### config.mk
export PLATFORM = asap7
export DESIGN_NAME = div_sequencer_flat
export DESIGN_NICKNAME = d
export VERILOG_FILES = /design/src/rtl/div_sequencer_if.sv /design/src/rtl/div_sequencer.sv /design/src/flat_wrapper.sv
export SDC_FILE = /design/constraint.sdc
export NUM_CORES = 1
export LEC_CHECK = 0
export ABC_AREA = 1
export BUFFER_PORTS_ARGS = -buffer_cell BUFx2_ASAP7_75t_R
export CORE_ASPECT_RATIO = 1.2
export CORE_MARGIN = 1
export CORE_UTILIZATION = 40
export CORNER = WC
export CTS_BUF_LIST = BUFx4_ASAP7_75t_R BUFx8_ASAP7_75t_R
export DETAILED_ROUTE_END_ITERATION = 10
export GPL_TIMING_DRIVEN = 0
export PLACE_DENSITY = 0.62
export SLEW_MARGIN = 20
export SYNTH_ARGS = -nofsm -noshare
export SYNTH_HDL_FRONTEND = slang
export SYNTH_SLANG_ARGS = --single-unit
export TNS_END_PERCENT = 100
### constraint.sdc
# times in ps, capacitances in fF
create_clock -name clk -period 500 [get_ports clk]
set_clock_uncertainty 20 [all_clocks]
set_input_delay 75 -clock clk [delete_from_list [all_inputs] [get_ports clk]]
set_output_delay 75 -clock clk [all_outputs]
set_load 10 [all_outputs]
### src/rtl/div_sequencer_if.sv
// Divider-core request/response bundle.
// The sequencer drives the master side and the divider core drives the slave side.
interface div_sequencer_if #(
  parameter int XLEN = 32
);
  logic            core_req;
  logic            core_ready;
  logic            core_signed;
  logic [XLEN-1:0] core_dividend;
  logic [XLEN-1:0] core_divisor;
  logic            core_done;
  logic [XLEN-1:0] core_quotient;
  logic [XLEN-1:0] core_remainder;

  modport master (
    output core_req, core_signed, core_dividend, core_divisor,
    input  core_ready, core_done, core_quotient, core_remainder
  );

  modport slave (
    input  core_req, core_signed, core_dividend, core_divisor,
    output core_ready, core_done, core_quotient, core_remainder
  );
endinterface

### src/rtl/div_sequencer.sv
// EX-stage control for RISC-V DIV/DIVU/REM/REMU.
// Resolves divide-by-zero and signed overflow locally and sequences every other op through the divider core.
module div_sequencer #(
  parameter int XLEN = 32
) (
  input  logic             clk,
  input  logic             reset_n,
  input  logic             ex_valid,
  input  logic             ex_is_div,
  input  logic [2:0]       funct3,
  input  logic [XLEN-1:0]  rs1_val,
  input  logic [XLEN-1:0]  rs2_val,
  input  logic             flush,
  output logic             stall,
  output logic [XLEN-1:0]  result,
  output logic             result_valid,
  div_sequencer_if.master  core,
  output logic [2:0]       dbg_state
);

  typedef enum logic [2:0] {
    IDLE  = 3'd0,
    ISSUE = 3'd1,
    WAIT  = 3'd2,
    DONE  = 3'd3,
    DRAIN = 3'd4
  } state_t;

  localparam logic [XLEN-1:0] INT_MIN  = {1'b1, {(XLEN-1){1'b0}}};
  localparam logic [XLEN-1:0] ALL_ONES = '1;

  state_t state;
  logic   is_rem;
  logic   go;
  logic   handshake;
  logic   launch_signed;
  logic   div_zero;
  logic   sgn_ovf;

  // Core handshake: core_req is a valid. Once raised it stays high with
  // stable operands until core_ready is seen high on a rising edge; it
  // drops only then, on flush, or on reset.
  assign go            = ex_valid & ex_is_div & funct3[2] & ~flush;
  assign handshake     = core.core_req & core.core_ready;
  assign launch_signed = ~funct3[0];
  assign div_zero      = (rs2_val == '0);
  assign sgn_ovf       = launch_signed & (rs1_val == INT_MIN) & (rs2_val == ALL_ONES);

  always_comb begin
    stall        = 1'b0;
    result_valid = 1'b0;
    case (state)
      IDLE:    stall = go;
      ISSUE:   stall = 1'b1;
      WAIT:    stall = 1'b1;
      DONE:    result_valid = ~flush;
      DRAIN:   stall = ex_valid & ex_is_div;
      default: stall = 1'b0;
    endcase
  end

  assign dbg_state = state;

  always_ff @(posedge clk or negedge reset_n) begin
    if (!reset_n) begin
      state              <= IDLE;
      result             <= '0;
      is_rem             <= 1'b0;
      core.core_req      <= 1'b0;
      core.core_signed   <= 1'b0;
      core.core_dividend <= '0;
      core.core_divisor  <= '0;
    end else begin
      case (state)
        IDLE: begin
          if (go) begin
            core.core_dividend <= rs1_val;
            core.core_divisor  <= rs2_val;
            core.core_signed   <= launch_signed;
            is_rem             <= funct3[1];
            if (div_zero) begin
              result <= funct3[1] ? rs1_val : ALL_ONES;
              state  <= DONE;
            end else if (sgn_ovf) begin
              result <= funct3[1] ? '0 : INT_MIN;
              state  <= DONE;
            end else begin
              core.core_req <= 1'b1;
              state         <= ISSUE;
            end
          end
        end
        ISSUE: begin
          // A request accepted on the flush cycle still has a result coming back.
          if (flush) begin
            core.core_req <= 1'b0;
            state         <= handshake ? DRAIN : IDLE;
          end else if (handshake) begin
            core.core_req <= 1'b0;
            state         <= WAIT;
          end
        end
        WAIT: begin
          if (flush) begin
            state <= core.core_done ? IDLE : DRAIN;
          end else if (core.core_done) begin
            result <= is_rem ? core.core_remainder : core.core_quotient;
            state  <= DONE;
          end
        end
        DONE: state <= IDLE;
        DRAIN: begin
          if (core.core_done) state <= IDLE;
        end
        default: state <= IDLE;
      endcase
    end
  end

endmodule

### src/flat_wrapper.sv
// flat-port wrapper written by rule: the top's interface ports become plain ports
module div_sequencer_flat 
#(
  parameter int XLEN = 32
)
  (clk, reset_n, ex_valid, ex_is_div, funct3, rs1_val, rs2_val, flush, stall, result, result_valid, dbg_state, core_core_req, core_core_signed, core_core_dividend, core_core_divisor, core_core_ready, core_core_done, core_core_quotient, core_core_remainder);
  div_sequencer_if #(.XLEN(XLEN)) core_i ();
  input  logic clk;
  input  logic reset_n;
  input  logic ex_valid;
  input  logic ex_is_div;
  input  logic [2:0] funct3;
  input  logic [XLEN-1:0] rs1_val;
  input  logic [XLEN-1:0] rs2_val;
  input  logic flush;
  output logic stall;
  output logic [XLEN-1:0] result;
  output logic result_valid;
  output logic [2:0] dbg_state;
  output wire logic [$bits(core_i.core_req)-1:0] core_core_req;
  output wire logic [$bits(core_i.core_signed)-1:0] core_core_signed;
  output wire logic [$bits(core_i.core_dividend)-1:0] core_core_dividend;
  output wire logic [$bits(core_i.core_divisor)-1:0] core_core_divisor;
  input wire logic [$bits(core_i.core_ready)-1:0] core_core_ready;
  input wire logic [$bits(core_i.core_done)-1:0] core_core_done;
  input wire logic [$bits(core_i.core_quotient)-1:0] core_core_quotient;
  input wire logic [$bits(core_i.core_remainder)-1:0] core_core_remainder;
  assign core_core_req = core_i.core_req;
  assign core_core_signed = core_i.core_signed;
  assign core_core_dividend = core_i.core_dividend;
  assign core_core_divisor = core_i.core_divisor;
  assign core_i.core_ready = core_core_ready;
  assign core_i.core_done = core_core_done;
  assign core_i.core_quotient = core_core_quotient;
  assign core_i.core_remainder = core_core_remainder;
  div_sequencer #(.XLEN(XLEN)) u_core (.clk(clk), .reset_n(reset_n), .ex_valid(ex_valid), .ex_is_div(ex_is_div), .funct3(funct3), .rs1_val(rs1_val), .rs2_val(rs2_val), .flush(flush), .stall(stall), .result(result), .result_valid(result_valid), .core(core_i), .dbg_state(dbg_state));
endmodule
**After elaboration in Yosys (flattened, before gate mapping)**

Cells that the tools add are included.

- Bits in registers: 102
- Input bits: 138

- Equality and inequality tests: 15
- Mux-type cells: 28
- Bitwise gates (word level): 8
- Reduce and logical (&&, ||, !) cells: 9

Operator list:

| operator | number |
|---|---|
| $mux W32 | 8 |
| $eq A32 B32 Y1 const B | 2 |
| $pmux W32 S2 | 1 |
| $logic_not A32 Y1 | 1 |
| $mux W3 | 9 |
| $pmux W3 S4 | 1 |
| $ne A2 B2 Y1 const B | 5 |
| $reduce_and A5 Y1 | 2 |
| $and A1 B1 Y1 | 6 |
| $eq A3 B2 Y1 const B | 2 |
| $mux W1 | 6 |
| $reduce_and A4 Y1 | 1 |
| $reduce_bool A2 Y1 | 2 |
| $eq A3 B1 Y1 const B | 1 |
| $eq A3 B3 Y1 const B | 1 |
| $logic_not A3 Y1 | 1 |
| $ne A3 B1 Y1 const B | 1 |
| $ne A3 B2 Y1 const B | 1 |
| $ne A3 B3 Y1 const B | 1 |
| $pmux W1 S3 | 1 |
| $mux W2 | 1 |
| $ne A2 B1 Y1 const B | 1 |
| $not A1 Y1 | 2 |
| $pmux W1 S2 | 1 |
| other kinds (2) | 2 |

**Longest topological paths before layout**

Gate-level depths: netlist of run 1.

- Depth after elaboration: 7
- Mapped depth: 11
- Mapped depth without buffers: 10

**Least setup slack after synthesis of run 1**

No wires, ideal clock.

- Path type: register -> output
- From: register u_core.state[1], in the netlist u_core.dbg_state[1]
- To: output stall
- Arrival: 402.0 ps
- Required time: 405.0 ps
- Path slack: 3.0 ps
- Stages on the path, launching flop included: 6
- Path through: DFFASRHQNx1 -> INVx2 -> AND3x1 -> BUFx3 -> BUFx2 -> OR4x1

- Word-level cells in the longest chain between the ends: 3
- Elaborated cells between the ends (all ways): 6
- Those cells by class: eq/ne: 3; mux: 1; reduce/logical: 2

Ends and longest elaborated chain:

| element | line | text |
|---|---|---|
| from (decl) | div_sequencer.sv:32 | `state_t state;` |
| from (signal assigned) | div_sequencer.sv:97 | `state <= handshake ? DRAIN : IDLE;` |
| from (signal assigned) | div_sequencer.sv:105 | `state <= core.core_done ? IDLE : DRAIN;` |
| $eq A3 B1 Y1 / $eq A3 B2 Y1 (equally long branches) | div_sequencer.sv:52 | `case (state)` |
| $reduce_or A2 Y1 (no source line) | n/a |  |
| $pmux W1 S3 * | div_sequencer.sv:52 |  |
| to (decl) | flat_wrapper.sv:16 | `output logic stall;` |

Mark *: on every way between the ends. The rest lies on a longest branch, timed or not.

**Worst setup path after layout of run 1**

Ends and elaborated chain as after synthesis.

==> impl_metrics.csv, run 1 <==
group,metric,value,unit
clocking,cts_tree,"built",
detailed_routing,drt_iter0_markers,140,
timing,hold_violations,0,
yosys,yosys.area.top_type,"DFFASRHQNx1",
power,vdd_drop_max,0.00380,V
detailed_routing,remaining_drc_errors,0,
timing,hold_ws,11.0,ps
finish,drive_above_1_share,0.441,
detailed_routing,routed_wl,2.54,mm
critical_path,r2r_cells,12,
critical_path,cp.arrival,417,ps
placed_design,placed_area,120,µm²
die,rows,61,
detailed_routing,dr.pass1.iters,3,
critical_path,critPathCaptureType,"primary output",
yosys,synthFlopType,"DFFASRHQNx1",
clocking,clk_pin_slew,46,ps
finish,nets,1279,
yosys,synth_area,93.6,µm²
clocking,htreeDepth,3,
critical_path,cp.required,405,ps
critical_path,cp_num_buf_inv,3,
clocking,cts_inserted_buffers,9,
grt,grt_pass1_vias,7382,
critical_path,cp_slowest_cell,"DFFASRHQNx1",
finish,utilization,0.556,
die,start_util,0.408,
hold_path,hp-class,"in -> reg",
die,die_h,18.8,µm
detailed_routing,drtAntennaViolNets,0,
finish,final_area,127,µm²
placed_design,gp_congestion,0.561,
critical_path,cp_slowest_stage_delay,109,ps
detailed_routing,vias,7804,
die,die_area,299,µm²
yosys,ys_types,35,
yosys,avgSynthCellArea,0.132,µm²
timing,final_max_slew_viol_count,0,
detailed_routing,wl_per_cell,2.00,µm
timing,fin_crit,512,ps
status,violations,"negative setup slack",
clocking,root_buffer,"BUFx4",
yosys,ys_seq_area_frac,0.413,
timing,rsz0062_at_grt,"true",
timing,worst_pin_slew,205,ps
critical_path,path_cells,"BUFx3 -> AND2x4 -> NAND2x2 -> INVx2 -> OR4x1 -> BUFx6f",
power,total_power,1.36,mW
clocking,clk_latency,98,ps
finish,area_growth,36.2,%
critical_path,cp-start-kind,"register",
yosys,async_reset_ff_frac,1.00,
critical_path,rr_endpoint,"u_core.dbg_state[1]$_DFFE_PN0P_",
power,power_density,10600,nW/µm²
critical_path,r2r-start,"u_core.dbg_state[0]$_DFFE_PN0P_",
die,core_area,229,µm²
yosys,synth_area_leaders,"DFFASRHQNx1 (41%), NOR2x1 (10%), OAI21x1 (8.5%), AO21x1 (6.5%), INVx1 (5.2%)",
timing,maxSlewHeadroom,0.359,
critical_path,r2r_slack,10,ps
detailed_routing,avgViaCountPerCell,6.16,
clocking,clock_sinks,102,
grt,grt_usage,0.103,
yosys,syn_inst,708,
power,p_leak,1280,nW
critical_path,crit_type,"reg -> out",
clocking,clk_path_buf_depth,2,
status,status,"finished with violations",
hold_path,hold_depth,3,
placed_design,port_buffers,240,
yosys,ys_seq_elements,102,
placed_design,hpwl,2.03,mm
timing,fmax,1950,MHz
die,die_x,16.0,µm
timing,fin_ws,-11.6,ps
critical_path,worstPathMaxFanout,3,
timing,finalSetupViolCount,1,
hold_path,worstHoldEndpoint,"u_core.core.core_dividend[12]$_DFFE_PN0P_",
job,maxCapViolCount,0,
yosys,synth_top_cell_area_share,0.413,
grt,grt_overflow,0,
grt,grt_max_degree,38,
hold_path,min_from,"rs1_val[12]",
finish,antenna_cells,0,
die,io_pins,241,
critical_path,cp_num_cells,6,
grt,grt_pass1_wl,3.90,mm
timing,finalCritPeriodShare,1.02,
critical_path,crit_family,"simple AND/OR/NAND/NOR gates",
yosys,yosysWarnings,1,
## routing by layer
layer,routed length (µm),GRT usage,share of wire
M3,1180,0.200,0.47
M5,156,0.0386,0.062
M6,0,0,0
M7,0,0,0
M2,945,0.229,0.37
M4,254,0.0388,0.10
## layout by cell type, fill, tap and decap left out, types with 3 or more instances in the layout
cell type,netlist,routed
NAND2x1,33,32
INVx4,0,3
OA21x2,3,3
OR2x4,28,28
DFFASRHQNx1,102,102
NOR2x2,5,6
BUFx2,27,337
AND3x1,5,4
AO21x1,70,70
TIEHIx1,1,102
AND2x2,8,7
BUFx3,1,7
BUFx6f,8,11
OAI21x1,68,68
AOI21x1,33,33
NAND2x2,7,8
INVx1,112,111
NOR2x1,108,107
BUFx4,0,12
AND2x4,4,5
OR2x2,33,33
OA211x2,31,31
## metrics by stage
| step | setup TNS (ps) | setup WS [ps] | cells |
|---|---|---|---|
| finish | -11.6 | -11.6 | 1267 |
| global route | -35.3 | -27.1 | 1267 |
| CTS | -13.9 | -13.9 | 1265 |
| detailed placement | -25.1 | -25.1 | 1173 |
| global placement | -24.4 | -24.4 | 1171 |
| floorplan | 0 | 3.01 | 809 |
## report_power, final
group	internal, mW	switching (mW)	total, mW
logic	0.304	0.592	0.897
registers	0.303	0.0553	0.359
clock network	0.0362	0.0627	0.0990
total	0.644	0.710	1.36
## flip-flops by register name, indices dropped and copies added, names as in the netlist
name / flops
u_core.core.core_signed: 1
u_core.core.core_req: 1
u_core.core.core_divisor: 32
u_core.result: 32
u_core.core.core_dividend: 32
u_core.dbg_state: 3
u_core.is_rem: 1
## worst register-to-register path: cells and delay by family, from the launching register on
kind	cells	stage delay [ps]
compound gates	1	34
buf+inv	6	172
flops	1	108
simple gates	5	137
## what timing repair did
item	4_1_cts	5_1_grt
resized for setup	19	3
hold endpoints to repair	96	0
setup buffers	9	3
endpoints found under the setup margin	1	19
pin swaps	4	4
hold buffers	70	0
gates cloned	0	0
## worst max-delay path by stage
stage	startpoint	slack, ps	to
detailed placement	u_core.dbg_state[1]$_DFFE_PN0P_	-25	stall
floorplan	u_core.dbg_state[1]$_DFFE_PN0P_	3	stall
CTS	u_core.dbg_state[1]$_DFFE_PN0P_	-14	stall
global route	u_core.dbg_state[1]$_DFFE_PN0P_	-27	stall
finish	u_core.dbg_state[1]$_DFFE_PN0P_	-12	stall
global placement	u_core.dbg_state[0]$_DFFE_PN0P_	-24	stall
## cells by family (layout without fill, tap and decap cells)
kind of cell,after synthesis,after routing,synth area share
other cells,1,102,0.000467
simple gates,242,242,0.252
compound gates,208,208,0.237
buf+inv,155,491,0.0969
flops,102,102,0.413
## cell type report
class | instances | area (µm²)
Tie cell | 102 | 4.46
Timing Repair Buffer | 324 | 24.3
Sequential cell | 102 | 38.7
Clock buffer | 12 | 1.22
Fill cell | 1337 | 102
Clock inverter | 3 | 0.262
Inverter | 115 | 5.12
Multi-Input combinational cell | 450 | 46.0
Tap cell | 122 | 3.56
Buffer | 37 | 3.85
## synthesized netlist by cell type, types with 3 or more instances
library cell and number:
NOR2x1 108, AND3x1 5, DFFASRHQNx1 102, AO21x1 70, AND2x2 8, AOI21x1 33, BUFx2 27, OAI21x1 68
NAND2x2 7, AND2x4 4, NAND2x1 33, INVx1 112, OR2x4 28, OA21x2 3, OR2x2 33, OA211x2 31
BUFx6f 8, NOR2x2 5
Note: power is estimated with default switching activity, not from simulation.
==> run 2: changes to the inputs <==
- ABC_AREA: 1 -> unset
- PLACE_DENSITY: 0.62 -> 0.63
==> run 2 against run 1 <==
Compared with the run above:
- the run still ends with negative setup slack unresolved
- die area is 3.9% lower
- register-to-register slack worse by 11 ps
- setup slack better by 8.5 ps
- synthesized cell count shrank 2.1%
- first-iteration DRC count down 12%
- core utilization is 0.16 points higher
- sequential share of layout area up 1.1 points
- global-route usage increased by 0.89 points
- final cell count fell by 2.5%
- highest routed layer unchanged
==> impl_metrics.csv, run 2 <==
group,metric,value,unit
clocking,cts_tree,"built",
clocking,htreeDepth,3,
finish,drive_above_1_share,0.412,
power,p_leak,1330,nW
detailed_routing,vias,8133,
detailed_routing,dr.pass1.iters,4,
detailed_routing,avgViaCountPerCell,6.59,
critical_path,cp.arrival,408,ps
grt,grt_pass1_wl,4.08,mm
timing,finalSetupViolCount,2,
clocking,clk_path_buf_depth,2,
grt,grt_overflow,0,
yosys,synth_most_common_cell,"INVx1",
job,maxCapViolCount,0,
yosys,synth_area_leaders,"DFFASRHQNx1 (43%), AO21x1 (9.9%), AOI21x1 (8.2%), AND3x1 (7.2%), INVx1 (6.7%)",
yosys,yosysWarnings,1,
power,vdd_drop_max,0.00293,V
critical_path,cp-start-kind,"register",
clocking,cts_inserted_buffers,9,
timing,hold_violations,0,
detailed_routing,routed_wl,2.72,mm
critical_path,crit_type,"reg -> out",
clocking,clk_latency,98,ps
finish,nets,1248,
finish,largest_registers,"u_core.core.core_dividend x32, u_core.core.core_divisor x32, u_core.result x32",
timing,hold_ws,3.58,ps
die,core_area,220,µm²
grt,grt_max_degree,40,
yosys,synth_top_cells_by_count,"INVx1 (138), DFFASRHQNx1 (102), AO21x1 (101)",
timing,rsz0062_at_grt,"true",
placed_design,hpwl,2.16,mm
detailed_routing,wl_per_cell,2.21,µm
timing,fin_tns_setup,-4.15,ps
yosys,syn_inst,693,
critical_path,r2r_cells,7,
timing,final_max_slew_viol_count,0,
clocking,clk_pin_slew,49,ps
finish,antenna_cells,0,
timing,maxSlewHeadroom,0.334,
hold_path,hold_depth,3,
critical_path,critPathCaptureType,"primary output",
yosys,ys_seq_area_frac,0.432,
timing,fin_crit,503,ps
critical_path,worstPathMaxFanout,7,
grt,grt_usage,0.112,
yosys,yosys.area.top_type,"DFFASRHQNx1",
finish,fillers,1358,
status,status,"finished with violations",
yosys,ys_seq_elements,102,
clocking,clock_sinks,102,
yosys,ys_types,28,
placed_design,gp_congestion,0.621,
yosys,synth_area,89.5,µm²
finish,final_common_cell,"BUFx2",
finish,ff_latch_area,38.7,µm²
finish,utilization,0.557,
die,die_area,288,µm²
placed_design,placed_area,116,µm²
yosys,async_reset_ff_frac,1.00,
timing,fmax,1990,MHz
power,power_density,8890,nW/µm²
die,io_pins,241,
yosys,synth_top_cell_area_share,0.432,
placed_design,port_buffers,239,
yosys,avgSynthCellArea,0.129,µm²
die,die_x,15.7,µm
grt,grt_pass1_vias,7560,
die,start_util,0.406,
detailed_routing,drtAntennaViolNets,0,
die,die_h,18.4,µm
status,violations,"negative setup slack",
critical_path,cp.required,405,ps
timing,fin_ws,-3.07,ps
finish,area_growth,37.3,%
detailed_routing,remaining_drc_errors,0,
yosys,synthFlopType,"DFFASRHQNx1",
finish,layout_common_cells,"BUFx2 (339), INVx1 (137), DFFASRHQNx1 (102), TIEHIx1 (102), AO21x1 (101)",
detailed_routing,drt_iter0_markers,123,
die,rows,60,
finish,multi_input_area,40.6,µm²
hold_path,hp-class,"in -> reg",
timing,worst_pin_slew,213,ps
finish,final_area,123,µm²
timing,finalCritPeriodShare,1.01,
clocking,root_buffer,"BUFx4",
==> run 2: cell types whose count changed after synthesis, sizes merged, moves of 24 or more <==
cell   previous run  this run
NOR2            113        12
AND3              6        74
OAI21            68         3
OR2              61         2
NAND2            40         3
AO21             70       101
AOI22             0        31
AOI21            33        63
AND2             12        36
INV             115       139
==> run 2: metal layers <==
layer,part of all wire,wire (µm),GRT usage
M5,0.048,132,0.0376
M6,0,0,0
M4,0.11,301,0.0376
M7,0,0,0
M2,0.36,976,0.250
M3,0.48,1320,0.223
==> run 2: report_power, final <==
group          switching [mW]  internal, mW  total, mW
sequential             0.0254         0.279      0.304
clock                  0.0686        0.0339      0.102
combinational           0.477         0.207      0.685
total                   0.571         0.520       1.09
==> run 2: logic make-up after synthesis <==
kind of cell    Yosys count  share of synthesized area
other cells               1                   0.000489
compound gates          240                      0.292
flops                   102                      0.432
simple gates            155                      0.157
buf+inv                 195                      0.119
==> run 2: critical path: stages, from the launching register on <==
cell and delay, ps:
DFFASRHQNx1 110, BUFx6f 41, AND2x4 30, AND3x1 24, AO21x1 32, AO21x1 35, BUFx6f 37
==> run 2: layout make-up <==
type / count / share of cell area
tie: 102 / 0.0363
timing repair buffer: 305 / 0.187
buffer: 56 / 0.0393
multi-input combinational: 395 / 0.330
tap: 120 / 0.0285
clock inverter: 6 / 0.00617
sequential: 102 / 0.315
inverter: 139 / 0.0497
clock buffer: 10 / 0.00831
==> run 2: worst paths after layout <==
check                      slack (ps)                                   endpoint                       startpoint
max                                -3                                      stall  u_core.dbg_state[0]$_DFFE_PN0P_
min                                 4  u_core.core.core_dividend[24]$_DFFE_PN0P_                      rs1_val[24]
max reg2reg                        -1              u_core.result[31]$_DFFE_PN0P_  u_core.dbg_state[2]$_DFFE_PN0P_
min reg2reg                        63              u_core.result[19]$_DFFE_PN0P_    u_core.result[19]$_DFFE_PN0P_
max in group asynchronous         338   u_core.core.core_divisor[10]$_DFFE_PN0P_                          reset_n
min in group asynchronous          12              u_core.result[14]$_DFFE_PN0P_                          reset_n
==> run 2: stage by stage <==
step                      total power [mW]  setup WS [ps]  std cells
after floorplan                      0.830           2.14        794
after global placement               0.976          -40.1       1153
after detailed placement             0.979          -38.9       1155
after CTS                             1.09          -2.76       1214
after global routing                  1.12          -18.3       1235
final                                 1.09          -3.07       1235
==> run 2: repair_timing <==
| item | CTS | global route |
|---|---|---|
| setup buffers | 5 | 1 |
| pin swaps | 2 | 1 |
| endpoints found under the setup margin | 31 | 29 |
| cloned | 1 | 1 |
| hold buffers | 37 | 19 |
| resized for setup | 11 | 11 |
| endpoints found under the hold margin | 64 | 19 |
==> run 3: changes to the inputs <==
- ABC_AREA: unset -> 1
- CTS_CLUSTER_SIZE: unset -> 12
- PLACE_DENSITY: 0.63 -> 0.62
- REMOVE_ABC_BUFFERS: unset -> 1
==> run 3 against run 2 <==
Compared with the run above:
- the run still ends with negative setup slack unresolved
- routed wire length down 14%
- critical path depth decreased by 1
- setup slack got worse by 13 ps
- final cell count increased by 4.0%
- combinational power increased by 33%
- clock-buffer cell count increased by 1
- cell area up 6.8%
- maximum frequency down 2.6%
- die area rose by 4.0%
- critical endpoint unchanged
- largest cell class unchanged
==> impl_metrics.csv, run 3 (same netlist as run 1, synthesis figures left out) <==
group,metric,value,unit
finish,ff_latch_area,38.7,µm²
critical_path,crit_type,"reg -> out",
status,status,"finished with violations",
grt,grt_pass1_wl,3.72,mm
hold_path,worstHoldEndpoint,"u_core.core.core_signed$_DFFE_PN0P_",
critical_path,worstPathMaxFanout,2,
finish,fillers,1346,
clocking,root_buffer,"BUFx4",
critical_path,cp.arrival,421,ps
die,core_area,229,µm²
die,die_x,16.0,µm
finish,final_common_cell,"BUFx2",
timing,worst_pin_slew,161,ps
hold_path,min_from,"funct3[0]",
critical_path,cp-start-kind,"register",
clocking,cts_tree,"built",
timing,final_max_slew_viol_count,0,
status,violations,"negative setup slack",
power,p_leak,1420,nW
critical_path,critPathCaptureType,"primary output",
finish,drive_above_1_share,0.454,
power,power_density,10400,nW/µm²
detailed_routing,routed_wl,2.36,mm
power,total_power,1.37,mW
critical_path,cp_slowest_cell,"DFFASRHQNx1",
power,vdd_drop_max,0.00472,V
finish,layout_common_cells,"BUFx2 (319), INVx1 (107), NOR2x1 (107), DFFASRHQNx1 (102), TIEHIx1 (102)",
critical_path,r2r_slack,-6,ps
clocking,clock_sinks,102,
critical_path,rr_endpoint,"u_core.core.core_dividend[29]$_DFFE_PN0P_",
detailed_routing,vias,7581,
clocking,clk_pin_slew,48,ps
hold_path,hold_depth,4,
die,rows,61,
detailed_routing,wl_per_cell,1.83,µm
detailed_routing,drtAntennaViolNets,0,
placed_design,dpl.cell_count,1182,
die,start_util,0.408,
grt,grt_overflow,0,
detailed_routing,drt_iter0_markers,109,
grt,grt_usage,0.0966,
timing,finalSetupViolCount,13,
timing,maxSlewHeadroom,0.496,
die,die_h,18.8,µm
placed_design,hpwl,1.93,mm
finish,nets,1295,
timing,rsz0062_at_grt,"true",
timing,fin_crit,516,ps
die,io_pins,241,
detailed_routing,avgViaCountPerCell,5.90,
timing,fmax,1940,MHz
finish,antenna_cells,0,
grt,grt_pass1_vias,7355,
job,maxCapViolCount,0,
detailed_routing,remaining_drc_errors,0,
clocking,htreeDepth,3,
hold_path,hp-class,"in -> reg",
critical_path,r2r-start,"u_core.dbg_state[0]$_DFFE_PN0P_",
placed_design,port_buffers,240,
critical_path,cp_slowest_stage_delay,109,ps
grt,grt_max_degree,44,
timing,finalCritPeriodShare,1.03,
critical_path,path_cells,"AND3x4 -> AND3x4 -> BUFx6f -> OR4x1 -> BUFx6f",
finish,largest_registers,"u_core.core.core_dividend x32, u_core.core.core_divisor x32, u_core.result x32",
finish,area_growth,40.2,%
critical_path,r2r_cells,9,
die,die_area,299,µm²
timing,fin_ws,-16.3,ps
finish,fin_cells,1284,
detailed_routing,dr.pass1.iters,4,
clocking,clk_path_buf_depth,2,
critical_path,cp.required,405,ps
placed_design,gp_congestion,0.548,
clocking,cts_inserted_buffers,9,
finish,multi_input_area,46.3,µm²
timing,hold_violations,0,
clocking,clk_latency,97,ps
[run 3: cell count changes in the layout (fill, tap and decap cells not counted), sizes merged, moves of 30 or more]
| cell | change |
|---|---|
| NOR2 | +101 |
| AOI22 | -31 |
| OR2 | +59 |
| OAI21 | +65 |
| AOI21 | -30 |
| AND3 | -68 |
| NAND2 | +37 |
| AO21 | -31 |
[run 3: repair_timing]
action / 4_1_cts / 5_1_grt
pin swaps: 6 / 1
resized for setup: 23 / 5
setup buffers: 17 / 1
setup endpoints to repair: 48 / 37
hold buffers: 70 / 0
hold endpoints to repair: 92 / 0
[run 3: stage by stage]
step / setup TNS (ps) / setup WS, ps / util / instance area, µm² / hold WS [ps]
finish: -52.0 / -16.3 / 0.572 / 131 / 6.92
global placement: -60164 / -829 / 0.502 / 115 / 74.0
CTS: -210 / -20.2 / 0.571 / 131 / 4.45
detailed placement: -1633 / -86.6 / 0.533 / 122 / 58.2
global route: -176 / -29.7 / 0.572 / 131 / 1.99
floorplan: -44613 / -660 / - / 94.0 / 26.8
[run 3: final cells by class]
type	instances	share of cell area
tap	122	0.0271
clock inverter	5	0.00322
sequential	102	0.295
inverter	115	0.0394
tie	102	0.0340
multi-input combinational	450	0.353
clock buffer	11	0.00856
timing repair buffer	377	0.240
[run 3: power by group]
part           internal, mW  switching, mW
registers             0.303         0.0553
logic                 0.318          0.593
clock network        0.0350         0.0643
total                 0.656          0.713
[run 3: layer usage]
metal / GRT usage / vias up / wire, µm
M1: - / 3029 / -
M2: 0.209 / 3997 / 876
M3: 0.198 / 425 / 1130
M4: 0.0351 / 130 / 235
M5: 0.0315 / 0 / 113
M6: 0 / 0 / 0
M7: 0 / - / 0
[run 3: worst max-delay path by stage]
stage                     slack, ps                       endpoint  cells after the start                       startpoint
final                           -16                          stall                      5  u_core.dbg_state[0]$_DFFE_PN0P_
after global routing            -30                          stall                      5  u_core.dbg_state[0]$_DFFE_PN0P_
after CTS                       -20                          stall                      5  u_core.dbg_state[2]$_DFFE_PN0P_
after detailed placement        -87  u_core.result[27]$_DFFE_PN0P_                     10  u_core.dbg_state[1]$_DFFE_PN0P_
after global placement         -829                          stall                      4  u_core.dbg_state[2]$_DFFE_PN0P_
after floorplan                -660                          stall                      3  u_core.dbg_state[2]$_DFFE_PN0P_
[run 3: worst max-delay path, delay by kind of cell, from the launching register on]
kind / cells / cell delay, ps
AND/OR/NAND/NOR: 3 / 148
flip-flops: 1 / 109
buffers and inverters: 2 / 65
